Note: the PDK is modified. The flow below ran on ASAP7 with modified .lib files, in which the cells' delays, pin capacitances and power were randomly rescaled. The results are therefore not those of the original ASAP7. The other PDK files (.lef, .gds, wire RC) are unchanged.

### config.mk
export PLATFORM = asap7
export DESIGN_NAME = ps2_host_tx
export DESIGN_NICKNAME = d
export VERILOG_FILES = /design/src/rtl/ps2_pkg.sv /design/src/rtl/ps2_line_filter.sv /design/src/rtl/ps2_host_tx.sv
export SDC_FILE = /design/constraint.sdc
export NUM_CORES = 1
export LEC_CHECK = 0
export BUFFER_PORTS_ARGS = -buffer_cell BUFx2_ASAP7_75t_R
export CAP_MARGIN = 0
export CORE_MARGIN = 1
export CORE_UTILIZATION = 25
export CORNER = TC
export DETAILED_ROUTE_END_ITERATION = 7
export PLACE_DENSITY_LB_ADDON = 0.25
export RECOVER_POWER = 100
export SETUP_SLACK_MARGIN = 15.0
export SLEW_MARGIN = 20
export SYNTH_ARGS = -nofsm -noshare
export SYNTH_HDL_FRONTEND = slang
export SYNTH_SLANG_ARGS = --single-unit
export TC_NLDM_LIB_FILES = /design/modified/asap7sc7p5t_AO_RVT_TT_nldm_211120.lib /design/modified/asap7sc7p5t_INVBUF_RVT_TT_nldm_220122.lib /design/modified/asap7sc7p5t_OA_RVT_TT_nldm_211120.lib /design/modified/asap7sc7p5t_SIMPLE_RVT_TT_nldm_211120.lib /design/modified/asap7sc7p5t_SEQ_RVT_TT_nldm_220123.lib
### constraint.sdc
# times in ps, capacitances in fF
create_clock -name ck -period 290 [get_ports ck]
set_input_delay 58 -clock ck [delete_from_list [all_inputs] [get_ports ck]]
set_output_delay 58 -clock ck [all_outputs]
set_load 0.5 [all_outputs]
### src/rtl/ps2_pkg.sv
// Shared PS/2 definitions: host-transmit state encoding, frame constants and
// the command bytes the host side issues.
package ps2_pkg;

  typedef enum logic [2:0] {
    ST_IDLE,
    ST_INHIBIT,
    ST_REQ,
    ST_SEND,
    ST_ACK_WAIT,
    ST_ACK_REL,
    ST_ABORT,
    ST_FIN
  } ps2_state_t;

  localparam int unsigned PS2_NBITS    = 10;
  localparam int unsigned PS2_ACK_FALL = 11;

  localparam logic [7:0] PS2_CMD_SETLED = 8'hED;
  localparam logic [7:0] PS2_CMD_RESET  = 8'hFF;
  localparam logic [7:0] PS2_CMD_ENABLE = 8'hF4;
  localparam logic [7:0] PS2_RSP_ACK    = 8'hFA;

  // Bits shifted out after the start bit: data LSB first, odd parity, stop.
  function automatic logic [PS2_NBITS-1:0] ps2_frame(input logic [7:0] data);
    return {1'b1, ~^data, data};
  endfunction

endpackage

### src/rtl/ps2_line_filter.sv
// Two-flop synchroniser plus low-level debounce for a PS/2 pad; emits a one-cycle
// strobe when a high line has read low for FILTER_CYCLES consecutive clocks.
module ps2_line_filter #(
  parameter int unsigned FILTER_CYCLES = 8
) (
  input  logic ck,
  input  logic reset,
  input  logic line_in,
  output logic line_sync,
  output logic fall
);

  localparam int unsigned LW = $clog2(FILTER_CYCLES + 1);

  logic          meta;
  logic          armed;
  logic [LW-1:0] low_cnt;

  // Re-arm only after a high sample so one long low yields a single strobe.
  always_ff @(posedge ck or posedge reset) begin
    if (reset) begin
      meta      <= 1'b1;
      line_sync <= 1'b1;
      armed     <= 1'b0;
      low_cnt   <= '0;
      fall      <= 1'b0;
    end else begin
      meta      <= line_in;
      line_sync <= meta;
      fall      <= 1'b0;
      if (line_sync) begin
        low_cnt <= '0;
        armed   <= 1'b1;
      end else if (armed) begin
        if (low_cnt == LW'(FILTER_CYCLES - 1)) begin
          fall    <= 1'b1;
          armed   <= 1'b0;
          low_cnt <= '0;
        end else begin
          low_cnt <= low_cnt + LW'(1);
        end
      end
    end
  end

endmodule

### src/rtl/ps2_host_tx.sv
// Host-to-device PS/2 transmitter: inhibit, request-to-send, ten device-clocked
// bits and ACK sampling, guarded by a watchdog between accepted clock falls.
module ps2_host_tx
  import ps2_pkg::*;
#(
  parameter int unsigned INHIBIT_CYCLES = 12000,
  parameter int unsigned REQ_CYCLES     = 100,
  parameter int unsigned FILTER_CYCLES  = 8,
  parameter int unsigned TIMEOUT_CYCLES = 1500000
) (
  input  logic       ck,
  input  logic       reset,
  input  logic       start,
  input  logic [7:0] tx_data,
  output logic       busy,
  output logic       done,
  output logic       ack_ok,
  output logic       err_timeout,
  input  logic       ps2_clk_in,
  input  logic       ps2_data_in,
  output logic       ps2_clk_oe,
  output logic       ps2_data_oe
);

  localparam int unsigned MAX_A = (INHIBIT_CYCLES > REQ_CYCLES) ? INHIBIT_CYCLES : REQ_CYCLES;
  localparam int unsigned MAX_P = (MAX_A > TIMEOUT_CYCLES) ? MAX_A : TIMEOUT_CYCLES;
  localparam int unsigned CNT_W = $clog2(MAX_P + 1);

  ps2_state_t           state;
  logic [CNT_W-1:0]     cnt;
  logic [PS2_NBITS-1:0] shreg;
  logic [3:0]           bitcnt;
  logic [3:0]           bitcnt_inc;
  logic                 ack_ok_reg;
  logic                 clk_sync;
  logic                 clk_fall;
  logic                 data_meta;
  logic                 data_sync;
  logic                 wd_expired;

  ps2_line_filter #(
    .FILTER_CYCLES(FILTER_CYCLES)
  ) u_clk_filter (
    .ck       (ck),
    .reset    (reset),
    .line_in  (ps2_clk_in),
    .line_sync(clk_sync),
    .fall     (clk_fall)
  );

  always_ff @(posedge ck or posedge reset) begin
    if (reset) begin
      data_meta <= 1'b1;
      data_sync <= 1'b1;
    end else begin
      data_meta <= ps2_data_in;
      data_sync <= data_meta;
    end
  end

  assign wd_expired = !clk_fall && (cnt == CNT_W'(TIMEOUT_CYCLES - 1));
  assign bitcnt_inc = (bitcnt == 4'(PS2_ACK_FALL)) ? bitcnt : bitcnt + 4'd1;

  // One counter serves as phase timer in INHIBIT/REQ and as watchdog afterwards.
  always_ff @(posedge ck or posedge reset) begin
    if (reset) begin
      state       <= ST_IDLE;
      cnt         <= '0;
      shreg       <= '0;
      bitcnt      <= '0;
      ack_ok_reg  <= 1'b0;
      busy        <= 1'b0;
      done        <= 1'b0;
      ack_ok      <= 1'b0;
      err_timeout <= 1'b0;
      ps2_clk_oe  <= 1'b0;
      ps2_data_oe <= 1'b0;
    end else begin
      done <= 1'b0;
      case (state)
        ST_IDLE: begin
          if (start) begin
            state       <= ST_INHIBIT;
            busy        <= 1'b1;
            ack_ok      <= 1'b0;
            err_timeout <= 1'b0;
            shreg       <= ps2_frame(tx_data);
            bitcnt      <= '0;
            cnt         <= '0;
            ps2_clk_oe  <= 1'b1;
            ps2_data_oe <= 1'b0;
          end
        end
        ST_INHIBIT: begin
          if (cnt == CNT_W'(INHIBIT_CYCLES - 1)) begin
            state       <= ST_REQ;
            ps2_data_oe <= 1'b1;
            cnt         <= '0;
          end else begin
            cnt <= cnt + CNT_W'(1);
          end
        end
        ST_REQ: begin
          if (cnt == CNT_W'(REQ_CYCLES - 1)) begin
            state      <= ST_SEND;
            ps2_clk_oe <= 1'b0;
            cnt        <= '0;
          end else begin
            cnt <= cnt + CNT_W'(1);
          end
        end
        ST_SEND, ST_ACK_WAIT, ST_ACK_REL: begin
          if (wd_expired) begin
            state       <= ST_ABORT;
            ps2_clk_oe  <= 1'b0;
            ps2_data_oe <= 1'b0;
          end else begin
            cnt <= clk_fall ? '0 : cnt + CNT_W'(1);
            if (state == ST_SEND) begin
              if (clk_fall) begin
                ps2_data_oe <= ~shreg[0];
                shreg       <= {1'b0, shreg[PS2_NBITS-1:1]};
                bitcnt      <= bitcnt_inc;
                if (bitcnt == 4'(PS2_NBITS - 1)) state <= ST_ACK_WAIT;
              end
            end else if (state == ST_ACK_WAIT) begin
              ps2_data_oe <= 1'b0;
              if (clk_fall) begin
                ack_ok_reg <= ~data_sync;
                bitcnt     <= bitcnt_inc;
                state      <= ST_ACK_REL;
              end
            end else if (clk_sync && data_sync) begin
              state       <= ST_FIN;
              done        <= 1'b1;
              ack_ok      <= ack_ok_reg;
              err_timeout <= 1'b0;
            end
          end
        end
        ST_ABORT: begin
          state       <= ST_FIN;
          done        <= 1'b1;
          ack_ok      <= 1'b0;
          err_timeout <= 1'b1;
        end
        ST_FIN: begin
          busy  <= 1'b0;
          state <= ST_IDLE;
        end
        default: state <= ST_IDLE;
      endcase
    end
  end

endmodule
### asap7_excerpts/config.mk
# Excerpt of asap7/config.mk
# The design's config.mk overrides what is set with ?=.
export DONT_USE_CELLS          = *x1p*_ASAP7* *xp*_ASAP7*
export DONT_USE_CELLS          += SDF* ICG*
export MIN_ROUTING_LAYER       ?= M2
export MIN_CLK_ROUTING_LAYER   ?= M4
export MAX_ROUTING_LAYER       ?= M7
### asap7_excerpts/tech.lef
# Excerpt of asap7/lef/asap7_tech_1x_201209.lef
LAYER M1
  TYPE ROUTING ;
  DIRECTION VERTICAL ;
  PITCH 0.036 ;
  WIDTH 0.018 ;
END M1
LAYER M2
  TYPE ROUTING ;
  DIRECTION HORIZONTAL ;
  WIDTH 0.018 ;
  PITCH 0.045 0.036 ;
END M2
LAYER M3
  TYPE ROUTING ;
  DIRECTION VERTICAL ;
  PITCH 0.036 ;
  WIDTH 0.018 ;
END M3
LAYER M4
  TYPE ROUTING ;
  DIRECTION HORIZONTAL ;
  PITCH 0.048 ;
  WIDTH 0.024 ;
END M4
LAYER M5
  TYPE ROUTING ;
  DIRECTION VERTICAL ;
  PITCH 0.048 ;
  WIDTH 0.024 ;
END M5
LAYER M6
  TYPE ROUTING ;
  DIRECTION HORIZONTAL ;
  PITCH 0.064 ;
  WIDTH 0.032 ;
END M6
LAYER M7
  TYPE ROUTING ;
  DIRECTION VERTICAL ;
  PITCH 0.064 ;
  WIDTH 0.032 ;
  TYPE ROUTING ;
  DIRECTION VERTICAL ;
END M7
# Excerpt of asap7/lef/asap7sc7p5t_28_R_1x_220121a.lef
SITE asap7sc7p5t
  CLASS CORE ;
  SIZE 0.054 BY 0.270 ;
END asap7sc7p5t
### asap7_excerpts/setRC.tcl
# Excerpt of asap7/setRC.tcl
# kohm/um and fF/um, for estimates until the routed wires are extracted.
set_layer_rc -layer M2 -resistance 4.62311E-02 -capacitance 1.84542E-01
set_layer_rc -layer M3 -resistance 3.63251E-02 -capacitance 1.53955E-01
set_layer_rc -layer M4 -resistance 2.03083E-02 -capacitance 1.89434E-01
set_layer_rc -layer M5 -resistance 1.93005E-02 -capacitance 1.71593E-01
set_layer_rc -layer M6 -resistance 1.18619E-02 -capacitance 1.76146E-01
set_layer_rc -layer M7 -resistance 1.25311E-02 -capacitance 1.47030E-01
set_wire_rc -signal -resistance 3.23151E-02 -capacitance 1.73323E-01
set_wire_rc -clock -resistance 5.13971E-02 -capacitance 1.44549E-01
### asap7_excerpts/modified/cells.lib
/* Modified .lib (not the original ASAP7 values) */
/* An excerpt, not the whole library; the values are the modified ones that the flow read. It holds,
   for a selection of cell families, the type with the most instances after synthesis of the first
   run. It also covers part of the worst setup path after synthesis of the first run. Delay tables
   are given for some arcs of that path, cut to the rows and columns near its slews and loads. Where
   several tables fit an arc's edges, the slowest sets its delay; tables that set no delay on this
   path are left out. Further tables are examples, with their first few index points only. Units and
   nominal conditions, the same in each file, are given once. Everything else is left out. */
/* /design/modified/asap7sc7p5t_AO_RVT_TT_nldm_211120.lib (modified) */
library (asap7sc7p5t_AO_RVT_TT_nldm_211120) {
  delay_model : table_lookup;
  capacitive_load_unit (1,ff);
  leakage_power_unit : "1pW";
  time_unit : "1ps";
  voltage_unit : "1V";
  nom_voltage : 0.7;
  lu_table_template (delay_template_7x7_x1) {
    variable_1 : input_net_transition;
    variable_2 : total_output_net_capacitance;
  }
  cell (AOI21x1_ASAP7_75t_R) {
    area : 0.11664;
    leakage_power () {
      value : 139.655;
    }
    pin (Y) {
      direction : output;
      function : "(!A1 * !B) + (!A2 * !B)";
      timing () {
        related_pin : "A1";
        timing_sense : negative_unate;
        timing_type : combinational;
        cell_rise (delay_template_7x7_x1) {
          index_1 ("5, 10, 20");
          index_2 ("0.36, 0.72, 1.44");
          values ( \
            "6.82591, 8.10244, 10.5553", \
            "7.86782, 9.13224, 11.5997", \
            "9.42241, 10.9445, 13.6866" \
          );
        }
      }
    }
    pin (A1) {
      direction : input;
      capacitance : 1.4129;
    }
    pin (A2) {
      direction : input;
      capacitance : 1.22338;
    }
    pin (B) {
      direction : input;
      capacitance : 1.44065;
    }
  }
}
/* /design/modified/asap7sc7p5t_INVBUF_RVT_TT_nldm_220122.lib (modified) */
library (asap7sc7p5t_INVBUF_RVT_TT_nldm_211120) {
  lu_table_template (delay_template_7x7_x1) {
    variable_1 : input_net_transition;
    variable_2 : total_output_net_capacitance;
  }
  cell (BUFx2_ASAP7_75t_R) {
    area : 0.0729;
    leakage_power () {
      value : 203.275;
    }
    pin (Y) {
      direction : output;
      function : "A";
    }
    pin (A) {
      direction : input;
      capacitance : 0.603735;
    }
  }
  cell (BUFx6f_ASAP7_75t_R) {
    area : 0.1458;
    pin (Y) {
      direction : output;
      function : "A";
      timing () {
        related_pin : "A";
        timing_sense : positive_unate;
        timing_type : combinational;
        cell_rise (delay_template_7x7_x1) {
          index_1 ("5, 10, 20");
          index_2 ("2.88, 5.76, 11.52, 23.04");
          values ( \
            "11.7511, 13.6883, 17.0903, 23.4482", \
            "13.1359, 15.0691, 18.476, 24.8333", \
            "15.7804, 17.7058, 21.0985, 27.4501" \
          );
        }
      }
    }
    pin (A) {
      direction : input;
      capacitance : 1.35924;
    }
  }
  cell (INVx1_ASAP7_75t_R) {
    area : 0.04374;
    leakage_power () {
      value : 51.6704;
    }
    pin (Y) {
      direction : output;
      function : "!A";
      timing () {
        related_pin : "A";
        timing_sense : negative_unate;
        timing_type : combinational;
        cell_rise (delay_template_7x7_x1) {
          index_1 ("5, 10, 20");
          index_2 ("0.72, 1.44, 2.88");
          values ( \
            "4.21336, 6.00316, 9.50105", \
            "5.30661, 7.0857, 10.5609", \
            "7.07185, 9.31385, 12.9104" \
          );
        }
      }
    }
    pin (A) {
      direction : input;
      capacitance : 0.626127;
    }
  }
}
/* /design/modified/asap7sc7p5t_OA_RVT_TT_nldm_211120.lib (modified) */
library (asap7sc7p5t_OA_RVT_TT_nldm_211120) {
  lu_table_template (delay_template_7x7_x1) {
    variable_1 : input_net_transition;
    variable_2 : total_output_net_capacitance;
  }
  power_lut_template (power_template_7x7_x1) {
    variable_1 : input_transition_time;
    variable_2 : total_output_net_capacitance;
  }
  cell (OA211x2_ASAP7_75t_R) {
    area : 0.11664;
    pin (Y) {
      direction : output;
      function : "(A1 * B * C) + (A2 * B * C)";
      timing () {
        related_pin : "B";
        timing_sense : positive_unate;
        timing_type : combinational;
        when : "(A1 * !A2 * C)";
        cell_rise (delay_template_7x7_x1) {
          index_1 ("10, 20");
          index_2 ("1.44, 2.88, 5.76");
          values ( \
            "19.7117, 22.6111, 27.4568", \
            "21.386, 24.284, 29.1249" \
          );
        }
      }
    }
    pin (A1) {
      direction : input;
      capacitance : 0.463687;
    }
    pin (A2) {
      direction : input;
      capacitance : 0.491063;
    }
    pin (B) {
      direction : input;
      capacitance : 0.374121;
    }
    pin (C) {
      direction : input;
      capacitance : 0.384231;
    }
  }
  cell (OAI21x1_ASAP7_75t_R) {
    area : 0.11664;
    leakage_power () {
      value : 242.347;
    }
    pin (Y) {
      direction : output;
      function : "(!A1 * !A2) + (!B)";
      timing () {
        related_pin : "A2";
        timing_sense : negative_unate;
        timing_type : combinational;
        cell_rise (delay_template_7x7_x1) {
          index_1 ("20, 40");
          index_2 ("0.72, 1.44, 2.88");
          values ( \
            "9.91081, 12.0461, 15.9993", \
            "12.4396, 14.9883, 19.5358" \
          );
        }
      }
      internal_power () {
        related_pin : "B";
        when : "(!A1 * A2)";
        rise_power (power_template_7x7_x1) {
          index_1 ("5, 10, 20");
          index_2 ("0.72, 1.44");
          values ( \
            "0.465822, 0.470825", \
            "0.452253, 0.461315", \
            "0.446357, 0.449005" \
          );
        }
      }
    }
    pin (A1) {
      direction : input;
      capacitance : 1.05678;
    }
    pin (A2) {
      direction : input;
      capacitance : 0.904872;
    }
    pin (B) {
      direction : input;
      capacitance : 1.18816;
    }
  }
}
/* /design/modified/asap7sc7p5t_SIMPLE_RVT_TT_nldm_211120.lib (modified) */
library (asap7sc7p5t_SIMPLE_RVT_TT_nldm_211120) {
  lu_table_template (delay_template_7x7_x1) {
    variable_1 : input_net_transition;
    variable_2 : total_output_net_capacitance;
  }
  power_lut_template (power_template_7x7_x1) {
    variable_1 : input_transition_time;
    variable_2 : total_output_net_capacitance;
  }
  cell (AND3x1_ASAP7_75t_R) {
    area : 0.08748;
    leakage_power () {
      value : 118.897;
    }
    pin (Y) {
      direction : output;
      function : "(A * B * C)";
      timing () {
        related_pin : "A";
        timing_sense : positive_unate;
        timing_type : combinational;
        cell_rise (delay_template_7x7_x1) {
          index_1 ("5, 10, 20");
          index_2 ("0.72, 1.44, 2.88");
          values ( \
            "12.7039, 14.8976, 18.6494", \
            "13.4554, 15.6766, 19.3853", \
            "15.1178, 17.2751, 21.0204" \
          );
        }
      }
    }
    pin (A) {
      direction : input;
      capacitance : 0.707706;
    }
    pin (B) {
      direction : input;
      capacitance : 0.663618;
    }
    pin (C) {
      direction : input;
      capacitance : 0.662748;
    }
  }
  cell (NAND2x1_ASAP7_75t_R) {
    area : 0.08748;
    leakage_power () {
      value : 124.08;
    }
    pin (Y) {
      direction : output;
      function : "(!A) + (!B)";
      timing () {
        related_pin : "A";
        timing_sense : negative_unate;
        timing_type : combinational;
        cell_rise (delay_template_7x7_x1) {
          index_1 ("5, 10");
          index_2 ("0.72, 1.44, 2.88");
          values ( \
            "6.84889, 8.80526, 12.621", \
            "7.98105, 10.0016, 13.8047" \
          );
        }
      }
      internal_power () {
        related_pin : "B";
        rise_power (power_template_7x7_x1) {
          index_1 ("5, 10, 20");
          index_2 ("0.72, 1.44, 2.88");
          values ( \
            "0.25788, 0.268139, 0.276447", \
            "0.247735, 0.255772, 0.265069", \
            "0.237699, 0.243814, 0.253078" \
          );
        }
      }
    }
    pin (A) {
      direction : input;
      capacitance : 0.891165;
    }
    pin (B) {
      direction : input;
      capacitance : 0.891298;
    }
  }
  cell (NOR2x1_ASAP7_75t_R) {
    area : 0.08748;
    leakage_power () {
      value : 107.502;
    }
    pin (Y) {
      direction : output;
      function : "(!A * !B)";
      timing () {
        related_pin : "A";
        timing_sense : negative_unate;
        timing_type : combinational;
        cell_rise (delay_template_7x7_x1) {
          index_1 ("5, 10, 20");
          index_2 ("0.72, 1.44, 2.88");
          values ( \
            "7.97669, 10.388, 15.1384", \
            "9.26898, 11.6994, 16.4744", \
            "11.3208, 14.0251, 18.8258" \
          );
        }
      }
    }
    pin (A) {
      direction : input;
      capacitance : 1.23167;
    }
    pin (B) {
      direction : input;
      capacitance : 1.25113;
    }
  }
  cell (OR4x1_ASAP7_75t_R) {
    area : 0.10206;
    leakage_power () {
      value : 84.3856;
    }
    pin (Y) {
      direction : output;
      function : "(A) + (B) + (C) + (D)";
      timing () {
        related_pin : "B";
        timing_sense : positive_unate;
        timing_type : combinational;
        cell_rise (delay_template_7x7_x1) {
          index_1 ("10, 20");
          index_2 ("1.44, 2.88, 5.76");
          values ( \
            "13.544, 17.7474, 25.9919", \
            "15.771, 19.9874, 28.2488" \
          );
        }
      }
    }
    pin (A) {
      direction : input;
      capacitance : 0.71541;
    }
    pin (B) {
      direction : input;
      capacitance : 0.662226;
    }
    pin (C) {
      direction : input;
      capacitance : 0.657332;
    }
    pin (D) {
      direction : input;
      capacitance : 0.680678;
    }
  }
  cell (OR5x1_ASAP7_75t_R) {
    area : 0.11664;
    pin (Y) {
      direction : output;
      function : "(A) + (B) + (C) + (D) + (E)";
      timing () {
        related_pin : "C";
        timing_sense : positive_unate;
        timing_type : combinational;
        cell_fall (delay_template_7x7_x1) {
          index_1 ("10, 20, 40");
          index_2 ("0.72, 1.44");
          values ( \
            "31.7748, 35.0312", \
            "33.2365, 36.5031", \
            "36.0161, 39.3001" \
          );
        }
      }
    }
    pin (A) {
      direction : input;
      capacitance : 0.619993;
    }
    pin (B) {
      direction : input;
      capacitance : 0.5636;
    }
    pin (C) {
      direction : input;
      capacitance : 0.561607;
    }
    pin (D) {
      direction : input;
      capacitance : 0.562363;
    }
    pin (E) {
      direction : input;
      capacitance : 0.607133;
    }
  }
  cell (TIEHIx1_ASAP7_75t_R) {
    area : 0.04374;
    leakage_power () {
      value : 1.3854;
    }
    pin (H) {
      direction : output;
      function : "1";
    }
  }
  cell (XNOR2x2_ASAP7_75t_R) {
    area : 0.16038;
    leakage_power () {
      value : 269.652;
    }
    pin (Y) {
      direction : output;
      function : "(A * B) + (!A * !B)";
      timing () {
        related_pin : "A";
        timing_sense : positive_unate;
        timing_type : combinational;
        when : "B";
        cell_rise (delay_template_7x7_x1) {
          index_1 ("5, 10, 20");
          index_2 ("1.44, 2.88");
          values ( \
            "14.9705, 17.4971", \
            "15.7599, 18.286", \
            "17.2968, 19.8146" \
          );
        }
      }
    }
    pin (A) {
      direction : input;
      capacitance : 0.84621;
    }
    pin (B) {
      direction : input;
      capacitance : 0.818103;
    }
  }
}
/* /design/modified/asap7sc7p5t_SEQ_RVT_TT_nldm_220123.lib (modified) */
library (asap7sc7p5t_SEQ_RVT_TT_nldm_220123) {
  lu_table_template (delay_template_7x7) {
    variable_1 : input_net_transition;
    variable_2 : total_output_net_capacitance;
  }
  power_lut_template (passive_power_template_7x1) {
    variable_1 : input_transition_time;
  }
  cell (DFFASRHQNx1_ASAP7_75t_R) {
    area : 0.37908;
    leakage_power () {
      value : 300.097;
    }
    pin (QN) {
      direction : output;
      function : "IQN";
      timing () {
        related_pin : "CLK";
        timing_sense : non_unate;
        timing_type : rising_edge;
        cell_fall (delay_template_7x7) {
          index_1 ("5, 10");
          index_2 ("2.88, 5.76");
          values ( \
            "38.9853, 46.7743", \
            "39.9883, 47.7772" \
          );
        }
      }
    }
    pin (CLK) {
      direction : input;
      capacitance : 0.59714;
      internal_power () {
        when : "(!D * !RESETN * !SETN * !QN)";
        rise_power (passive_power_template_7x1) {
          index_1 ("5, 10, 20");
          values ( \
            "0.272354, 0.26939, 0.264413" \
          );
        }
      }
    }
    pin (D) {
      direction : input;
      capacitance : 0.724566;
    }
    pin (RESETN) {
      direction : input;
      capacitance : 0.954329;
    }
    pin (SETN) {
      direction : input;
      capacitance : 1.39249;
    }
    ff (IQN,IQNN) {
      clear : "!SETN";
      clocked_on : "CLK";
      next_state : "!D";
      preset : "!RESETN";
    }
  }
}
The following results are with the modified .lib, not the original.
The excerpt's cells in the synthesized netlist of the first run
- cells by type (cell type ; count ; total area (µm²)):
    DFFASRHQNx1 ; 55 ; 20.849
    INVx1 ; 30 ; 1.312
    OAI21x1 ; 26 ; 3.033
    NAND2x1 ; 25 ; 2.187
    OR4x1 ; 19 ; 1.939
    AOI21x1 ; 17 ; 1.983
    OA211x2 ; 17 ; 1.983
    AND3x1 ; 16 ; 1.400
    NOR2x1 ; 12 ; 1.050
    BUFx2 ; 11 ; 0.802
    XNOR2x2 ; 8 ; 1.283
    BUFx6f ; 4 ; 0.583
    OR5x1 ; 4 ; 0.467
    TIEHIx1 ; 1 ; 0.044
    types not in the excerpt (22) ; 95 ; 10.206
    total ; 340 ; 49.120

Slew, load and delay along the worst setup path after synthesis of the first run
Ideal clock, no wire load.
- path type: reg-to-reg
- launch clock arrival: 0.0 ps
- arc by arc (cell type ; arc ; transitions ; input slew (ps) ; fanout ; load (fF) ; cell delay (ps) ; arrival at the output (ps)):
    DFFASRHQNx1 ; CLK to QN ; rise to fall ; 0.0 ; 5 ; 4.48 ; 42.3 ; 42.3
    OR5x1 ; D to Y ; fall to fall ; 28.0 ; 6 ; 4.03 ; 47.4 ; 89.7
    OR5x1 ; C to Y ; fall to fall ; 28.1 ; 1 ; 0.66 ; 34.1 ; 123.8
    OR4x1 ; C to Y ; fall to fall ; 11.3 ; 5 ; 3.59 ; 36.5 ; 160.3
    OAI21x1 ; A2 to Y ; fall to rise ; 24.0 ; 1 ; 1.36 ; 12.4 ; 172.6
    BUFx6f ; A to Y ; rise to rise ; 15.2 ; 10 ; 11.90 ; 20.1 ; 192.7
    OR4x1 ; B to Y ; rise to rise ; 17.4 ; 2 ; 1.60 ; 15.6 ; 208.4
    OA211x2 ; B to Y ; rise to rise ; 12.6 ; 1 ; 1.36 ; 20.0 ; 228.3
    BUFx6f ; A to Y ; rise to rise ; 9.8 ; 1 ; 0.72 ; 11.6 ; 240.0
- arrival: 240.0 ps
- required time: 279.5 ps
- slack: 39.5 ps

The following results are with the modified .lib, not the original.
==> impl_metrics.ini, run 1 <==
[placement]
dp_hpwl_um = 664.1
place_congestion = 0.5306
io_buffers = 18
dpl_cell_area_um2 = 54.33

[timing]
rsz0062_at_grt = false
drv_slew = 0
maxSlewHeadroom_pct = 35.80
worstMarginPinSlew_ps = 205.4
fin_crit_ps = 264.1
post-route-period-util_pct = 91.05
fin_tns_setup_ps = 0
finalHoldViolations = 0
fmax_mhz = 3787
setup_viol = 0
fin_hold_ws_ps = 6.953
finClkSkew_ps = 4.682

[die]
rows = 51
core_area_um2 = 192.6
start_util_pct = 25.51
die_h_um = 16.02
die-area_um2 = 256.5
dieWidth_um = 16.02
io_pins = 19

[detailed_routing]
wl_per_cell_um = 1.809
routed-wl-m3_um = 449
drc = 0
drt-total-wl_um = 917
m4_length_um = 43
via_per_inst = 6.477
vias = 3284
dr.first_iter.drc_count = 58
drtAntennaViolNets = 0
wl_m2_um = 395
dr.pass1.iters = 6

[run_status]
status = finished, final reports clean

[power]
power.internal_uw = 291.2
p_leak_nw = 52.49
finalPower_uw = 464.2
switching_share_pct = 37.26
p_clk_share_pct = 28.9
combPwrFrac_pct = 18.2
ir_worst_vdd_uv = 3048
p_seq_share_pct = 53.0
switchingPower_uw = 173.0
power_density_nw_per_um2 = 8400

[clock_tree]
cts_post_setup_buffers_inserted = 0
path_clk_slew_ps = 31
cts_hold_buffers = 0
root_buffer = BUFx4
cts_buffer_depth = 2
insertion_delay_ps = 52
cts_tree = built
cts_sinks = 55
cts_buffers = 5
h-tree-depth = 2
cts_resized = 0

[cells_and_area]
top_register = cnt
nets = 417
largestRegisters = cnt: 21 flops, shreg: 10 flops
layout_common_cells = DFFASRHQNx1 (55), TIEHIx1 (55), INVx1 (30), OAI21x1 (26), NAND2x1 (25)
largest_reg_flops = 21
final_area_um2 = 55.26
fillCellCount = 915
final_core_util_pct = 28.69
drive_above_1_share_pct = 24.44
n_antenna_cell = 0
areaGrowthSynthToFinish_pct = 12.50

[global_routing]
grt_pass1_wl_um = 1501
grtUsageTotal_pct = 4.487
grt_pass1_vias = 3056
overflow = 0
grt_max_degree = 47

[yosys]
synthCells = 340
yosys_register_bits = 55
netlist_area_um2 = 49.12
ys_seq_area_share_pct = 42.45
async_reset_ff_share_pct = 100.0
synth.distinct_cells = 36
syn_avg_cell_area_um2 = 0.1445
ys.flop_type = DFFASRHQNx1
yosys_warnings = 1

[worst_hold_path]
hp-class = input port to flip-flop

[critical_path]
cp-end-kind = flip-flop
path_cells = OR5x1 > OR5x1 > OR4x1 > OAI21x1 > BUFx6f > OR4x1 > OA211x2
crit_path_start_kind = flip-flop
critPathKind = flip-flop to flip-flop
critPathMaxStageDelay_ps = 50
path_max_fanout = 28
critPathArrivalTime_ps = 306
cp.required_ps = 332
cpMaxStageDelayCell = OR5x1

[flow_run]
cap_violations = 0
## routing by layer
layer / track usage (%) / vias up / part of all wire, %
M1: - / 1266 / -
M7: 0 / - / 0
M4: 1.013 / 22 / 4.7
M3: 8.548 / 112 / 49
M6: 0 / 0 / 0
M2: 10.67 / 1884 / 43
M5: 1.711 / 0 / 3.1
## worst max-delay path: cells and delay by family, from the launching register on
| kind | cells | cell delay [ps] |
|---|---|---|
| compound gates | 2 | 32 |
| buf+inv | 1 | 25 |
| flops | 1 | 49 |
| simple gates | 4 | 143 |
## power by group through the flow
stage	registers, mW	clock network [mW]	logic, mW
detailed placement	0.252	0	0.0848
global placement	0.252	0	0.0846
finish	0.246	0.134	0.0843
global route	0.249	0.146	0.0894
CTS	0.246	0.139	0.0850
floorplan	0.241	0	0.104
## through the flow
step	instances	worst slack [ps]
floorplan	394	39.54
global placement	499	32.56
detailed placement	499	30.00
CTS	507	26.47
global route	507	18.32
finish	507	25.95
## logic make-up (layout without fill, tap and decap cells)
family | after synthesis | after routing | synth area share, %
DFF | 55 | 55 | 42.45
buffers and inverters | 53 | 64 | 7.272
other | 1 | 55 | 0.08905
xor gates and xnor gates | 12 | 12 | 3.918
and+or+nand+nor | 133 | 133 | 25.73
AOI/OAI and AO/OA | 86 | 86 | 20.54
## Yosys cell counts, types with 4 or more instances
library cell | count | share of area, %
BUFx3 | 7 | 1.2
OAI21x1 | 26 | 6.2
BUFx6f | 4 | 1.2
OR2x2 | 13 | 2.3
AND2x2 | 11 | 2.0
NAND2x1 | 25 | 4.5
NOR2x1 | 12 | 2.1
AO21x1 | 9 | 1.6
OA211x2 | 17 | 4.0
AOI21x1 | 17 | 4.0
AND4x1 | 9 | 1.9
OR4x1 | 19 | 3.9
DFFASRHQNx1 | 55 | 42
OR3x1 | 15 | 2.7
AND3x1 | 16 | 2.8
OR5x1 | 4 | 0.95
INVx1 | 30 | 2.7
OA21x2 | 7 | 1.5
XNOR2x2 | 8 | 2.6
XOR2x2 | 4 | 1.3
BUFx2 | 11 | 1.6
## cell type report
type	instances	area [um2]	area share (%)
Multi-Input combinational cell	231	24.65	44.62
Sequential cell	55	20.85	37.73
Tap cell	102	2.974	5.383
Tie cell	55	2.406	4.354
Timing Repair Buffer	26	1.997	3.615
Inverter	30	1.312	2.375
Clock inverter	3	0.5540	1.003
Clock buffer	5	0.5103	0.9235
## final timing paths
path / start / endpoint / slack, ps / cells past startpoint
max: cnt[3] / cnt[10] / 26 / 7
min: ps2_clk_in / u_clk_filter.meta / 7 / 1
max reg2reg: cnt[3] / cnt[10] / 26 / 7
min reg2reg: u_clk_filter.meta / u_clk_filter.line_sync / 25 / 1
max in group asynchronous: reset / data_sync / 120 / 3
min in group asynchronous: reset / u_clk_filter.low_cnt[0] / 25 / 2
Power figures use the tool's default switching activity.
==> run 2: changes to the inputs <==
RECOVER_POWER = not set   (was 100)
The following results are with the modified .lib, not the original.
==> impl_metrics.ini, run 2 (synthesis results as in run 1) <==
[clock_tree]
root_buffer = BUFx4
cts_sinks = 55
cts_resized = 0
cts_hold_buffers = 0
insertion_delay_ps = 52
cts_post_setup_buffers_inserted = 0
cts_buffer_depth = 2
path_clk_slew_ps = 31
cts_tree = built
h-tree-depth = 2
cts_buffers = 5

[detailed_routing]
drt-total-wl_um = 917
wl_m2_um = 395
drc = 0
drtAntennaViolNets = 0
wl_per_cell_um = 1.809
via_per_inst = 6.410
m4_length_um = 37
dr.first_iter.drc_count = 71
dr.pass1.iters = 6
vias = 3250
routed-wl-m3_um = 455

[timing]
fin_tns_setup_ps = 0
maxSlewHeadroom_pct = 72.92
post-route-period-util_pct = 90.96
worstMarginPinSlew_ps = 86.65
fin_crit_ps = 263.8
worst_slack_ps = 26.21
setup_viol = 0
finClkSkew_ps = 4.780
fmax_mhz = 3791
finalHoldViolations = 0
rsz0062_at_grt = false
drv_slew = 0

[cells_and_area]
drive_above_1_share_pct = 24.44
largest_reg_flops = 21
nets = 417
n_antenna_cell = 0
layout_common_cells = DFFASRHQNx1 (55), TIEHIx1 (55), INVx1 (30), OAI21x1 (26), NAND2x1 (25)
largestRegisters = cnt: 21 flops, shreg: 10 flops
fillCellCount = 909
top_register = cnt
areaGrowthSynthToFinish_pct = 12.76

[global_routing]
grt_pass1_vias = 3056
grt_max_degree = 47
grtUsageTotal_pct = 4.487
grt_pass1_wl_um = 1501
overflow = 0

[die]
rows = 51
io_pins = 19
start_util_pct = 25.51
dieWidth_um = 16.02
die_h_um = 16.02
core_area_um2 = 192.6
die-area_um2 = 256.5

[power]
power_density_nw_per_um2 = 8393
p_leak_nw = 53.09
ir_worst_vdd_uv = 3058

[placement]
place_congestion = 0.5306
place_worst_setup_slack_ps = 30.00
io_buffers = 18
dp_hpwl_um = 664.1

[worst_hold_path]
hold_end = u_clk_filter.meta
min_from = ps2_clk_in
hp-class = input port to flip-flop
worstHoldPathCells = 1

[critical_path]
cp.required_ps = 331
critPathArrivalTime_ps = 305
path_max_fanout = 28
cp-end-kind = flip-flop
critPathKind = flip-flop to flip-flop
r2r_setup_slack_ps = 26
timing.rr.start = cnt[3]
r2r_end = cnt[10]
crit_path_start_kind = flip-flop
r2r_cells = 7

[flow_run]
cap_violations = 0

[run_status]
status = finished, final reports clean
-- run 2: cell count changes in the layout (fill, tap and decap cells not counted) --
cell	delta
BUFx6f	+1
BUFx2	-5
BUFx3	+4
-- run 2: critical path, cell delays in order, from the launching register on --
cell         delay, ps
DFFASRHQNx1         48
OR5x1               50
OR5x1               35
OR4x1               38
OAI21x1             13
BUFx6f              25
OR4x1               20
OA211x2             19
-- run 2: final cells by class --
cell class | instances | area [um2] | area share (%)
Timing Repair Buffer | 26 | 2.129 | 3.843
Clock buffer | 5 | 0.5103 | 0.9213
Multi-Input combinational cell | 231 | 24.65 | 44.51
Sequential cell | 55 | 20.85 | 37.64
Clock inverter | 3 | 0.5540 | 1.000
Tap cell | 102 | 2.974 | 5.370
Inverter | 30 | 1.312 | 2.369
Tie cell | 55 | 2.406 | 4.343
-- run 2: per-layer routing --
metal / track usage [%] / vias up / part of all wire (%)
M1: - / 1266 / -
M2: 10.67 / 1877 / 43
M3: 8.548 / 85 / 50
M4: 1.013 / 22 / 4.0
M5: 1.711 / 0 / 3.1
M6: 0 / 0 / 0
M7: 0 / - / 0
-- run 2: how the worst max path moves through the flow --
stage / start / cells past startpoint / slack [ps] / to
global placement: cnt[3] / 7 / 33 / cnt[10]
CTS: cnt[3] / 7 / 26 / cnt[10]
floorplan: cnt[3] / 8 / 40 / cnt[10]
detailed placement: cnt[3] / 7 / 30 / cnt[10]
global route: cnt[2] / 7 / 18 / cnt[10]
finish: cnt[3] / 7 / 26 / cnt[10]
-- run 2: metrics by stage --
| stage | total power, mW | hold slack (ps) | utilization [%] | instances | cell area, um2 |
|---|---|---|---|---|---|
| 6_report | 0.4649 | 6.963 | 28.76 | 507 | 55.39 |
| 5_1_grt | 0.4844 | 2.316 | 28.76 | 507 | 55.39 |
| 4_1_cts | 0.4701 | 4.739 | 28.76 | 507 | 55.39 |
| 3_5_place_dp | 0.3369 | 26.65 | 28.21 | 499 | 54.33 |
| 3_3_place_gp | 0.3365 | 26.77 | 28.21 | 499 | 54.33 |
| 2_1_floorplan | 0.3446 | 26.38 | - | 394 | 51.48 |
-- run 2: where the power goes --
part / switching, mW / internal (mW)
Sequential: 0.0402 / 0.206
Clock: 0.0965 / 0.0380
Combinational: 0.0367 / 0.0479
Total: 0.173 / 0.291
==> run 3: changes to the inputs <==
CORE_UTILIZATION = 60   (was 25)
clock period = 320 ps   (was 290 ps; I/O delays follow)
The following results are with the modified .lib, not the original.
==> impl_metrics.ini, run 3 (synthesis results as in run 1) <==
[run_status]
status = finished, final reports clean

[die]
dieWidth_um = 11.05
core_area_um2 = 80.35
rows = 33
die_h_um = 11.05
die-area_um2 = 122.1
start_util_pct = 61.13
io_pins = 19

[flow_run]
cap_violations = 0

[clock_tree]
cts_tree = built
cts_post_setup_buffers_inserted = 0
path_clk_slew_ps = 50
cts_sinks = 55
root_buffer = BUFx2
cts_resized = 0
h-tree-depth = 2
cts_hold_buffers = 0
cts_buffers = 5
cts_buffer_depth = 2
insertion_delay_ps = 53

[critical_path]
critPathArrivalTime_ps = 307
path_max_fanout = 28
cp-end-kind = flip-flop
path_cells = OR5x1 > OR5x1 > OR4x1 > OAI21x1 > BUFx6f > OR4x1 > OA211x2
critPathKind = flip-flop to flip-flop
crit_path_start_kind = flip-flop
cp.required_ps = 361
cpMaxStageDelayCell = DFFASRHQNx1
path_buf_inv = 1
crit_family = simple AND/OR/NAND/NOR gates
critPathMaxStageDelay_ps = 57

[detailed_routing]
via_per_inst = 7.000
wl_per_cell_um = 1.704
dr.pass1.iters = 3
dr.first_iter.drc_count = 135
drtAntennaViolNets = 0
drc = 0
drt-total-wl_um = 796
vias = 3269

[cells_and_area]
n_antenna_cell = 0
areaGrowthSynthToFinish_pct = 9.053
layout_common_cells = DFFASRHQNx1 (55), TIEHIx1 (55), INVx1 (30), OAI21x1 (26), NAND2x1 (25)
largest_reg_flops = 21
largestRegisters = cnt: 21 flops, shreg: 10 flops
drive_above_1_share_pct = 23.69
top_register = cnt
nets = 413
fillCellCount = 437

[global_routing]
overflow = 0
grt_pass1_vias = 3091
grtUsageTotal_pct = 8.218
grt_pass1_wl_um = 1361
grt_max_degree = 56

[timing]
worstMarginPinSlew_ps = 108.6
drv_slew = 0
fin_tns_setup_ps = 0
fin_crit_ps = 266.3
post-route-period-util_pct = 83.22
fin_hold_ws_ps = 9.155
maxSlewHeadroom_pct = 66.07
setup_viol = 0
finalHoldViolations = 0
rsz0062_at_grt = false
finClkSkew_ps = 7.801
fmax_mhz = 3755

[power]
power_density_nw_per_um2 = 7466
ir_worst_vdd_uv = 2576
p_leak_nw = 51.40

[placement]
place_congestion = 0.5756
dp_hpwl_um = 583.4
io_buffers = 18

[worst_hold_path]
hp-class = input port to flip-flop
-- run 3: changes by cell type in the layout (fill, tap and decap cells not counted) --
| cell | previous run | this run |
|---|---|---|
| BUFx2 | 18 | 23 |
| CKINVDCx6p67 | 1 | 0 |
| INVx4 | 0 | 1 |
| INVx5 | 2 | 0 |
| BUFx4 | 5 | 0 |
| INVx3 | 0 | 1 |
| BUFx3 | 6 | 2 |
| INVx6 | 0 | 1 |
-- run 3: worst paths after layout --
kind | startpoint | endpoint | slack [ps] | cells after the start
min in group asynchronous | reset | u_clk_filter.low_cnt[3] | 39 | 3
worst min-delay path | ps2_data_in | data_meta | 9 | 1
worst min register to register | u_clk_filter.meta | u_clk_filter.line_sync | 24 | 1
worst max register to register | cnt[0] | cnt[10] | 54 | 7
max in group asynchronous | reset | data_sync | 239 | 3
worst max-delay path | cnt[0] | cnt[10] | 54 | 7
-- run 3: cell type report --
| cell class | instances | area [um2] | area share, % |
|---|---|---|---|
| multi-input cells | 231 | 24.65 | 46.03 |
| flip-flops and latches | 55 | 20.85 | 38.92 |
| tie cells | 55 | 2.406 | 4.491 |
| well taps | 66 | 1.925 | 3.593 |
| repair buffers | 22 | 1.779 | 3.321 |
| inverters | 30 | 1.312 | 2.450 |
| clock buffers | 5 | 0.3645 | 0.6805 |
| clock inverters | 3 | 0.2770 | 0.5171 |
-- run 3: per-layer routing --
layer	track usage (%)	wire length, um	up-vias
M7	0	0	-
M6	0	0	0
M5	1.945	17	0
M4	1.445	54	18
M3	17.09	418	163
M2	19.60	305	1830
M1	-	-	1258
-- run 3: through the flow --
| step | setup WS, ps | cell area, um2 | total power [mW] | util (%) | cells |
|---|---|---|---|---|---|
| after global routing | 45.81 | 53.57 | 0.4132 | 66.67 | 467 |
| final | 53.70 | 53.57 | 0.3999 | 66.67 | 467 |
| after floorplan | 69.54 | 51.48 | 0.3123 | - | 394 |
| after CTS | 52.77 | 53.57 | 0.4012 | 66.67 | 467 |
| after global placement | 63.58 | 52.93 | 0.3032 | 65.87 | 459 |
| after detailed placement | 60.34 | 52.93 | 0.3051 | 65.87 | 459 |
-- run 3: power by group --
part	switching (mW)	total (mW)	leakage, nW	internal [mW]
Combinational	0.0325	0.0757	40.4	0.0431
Sequential	0.0381	0.224	10.2	0.185
Clock	0.0800	0.101	0.844	0.0208
Total	0.151	0.400	51.4	0.249
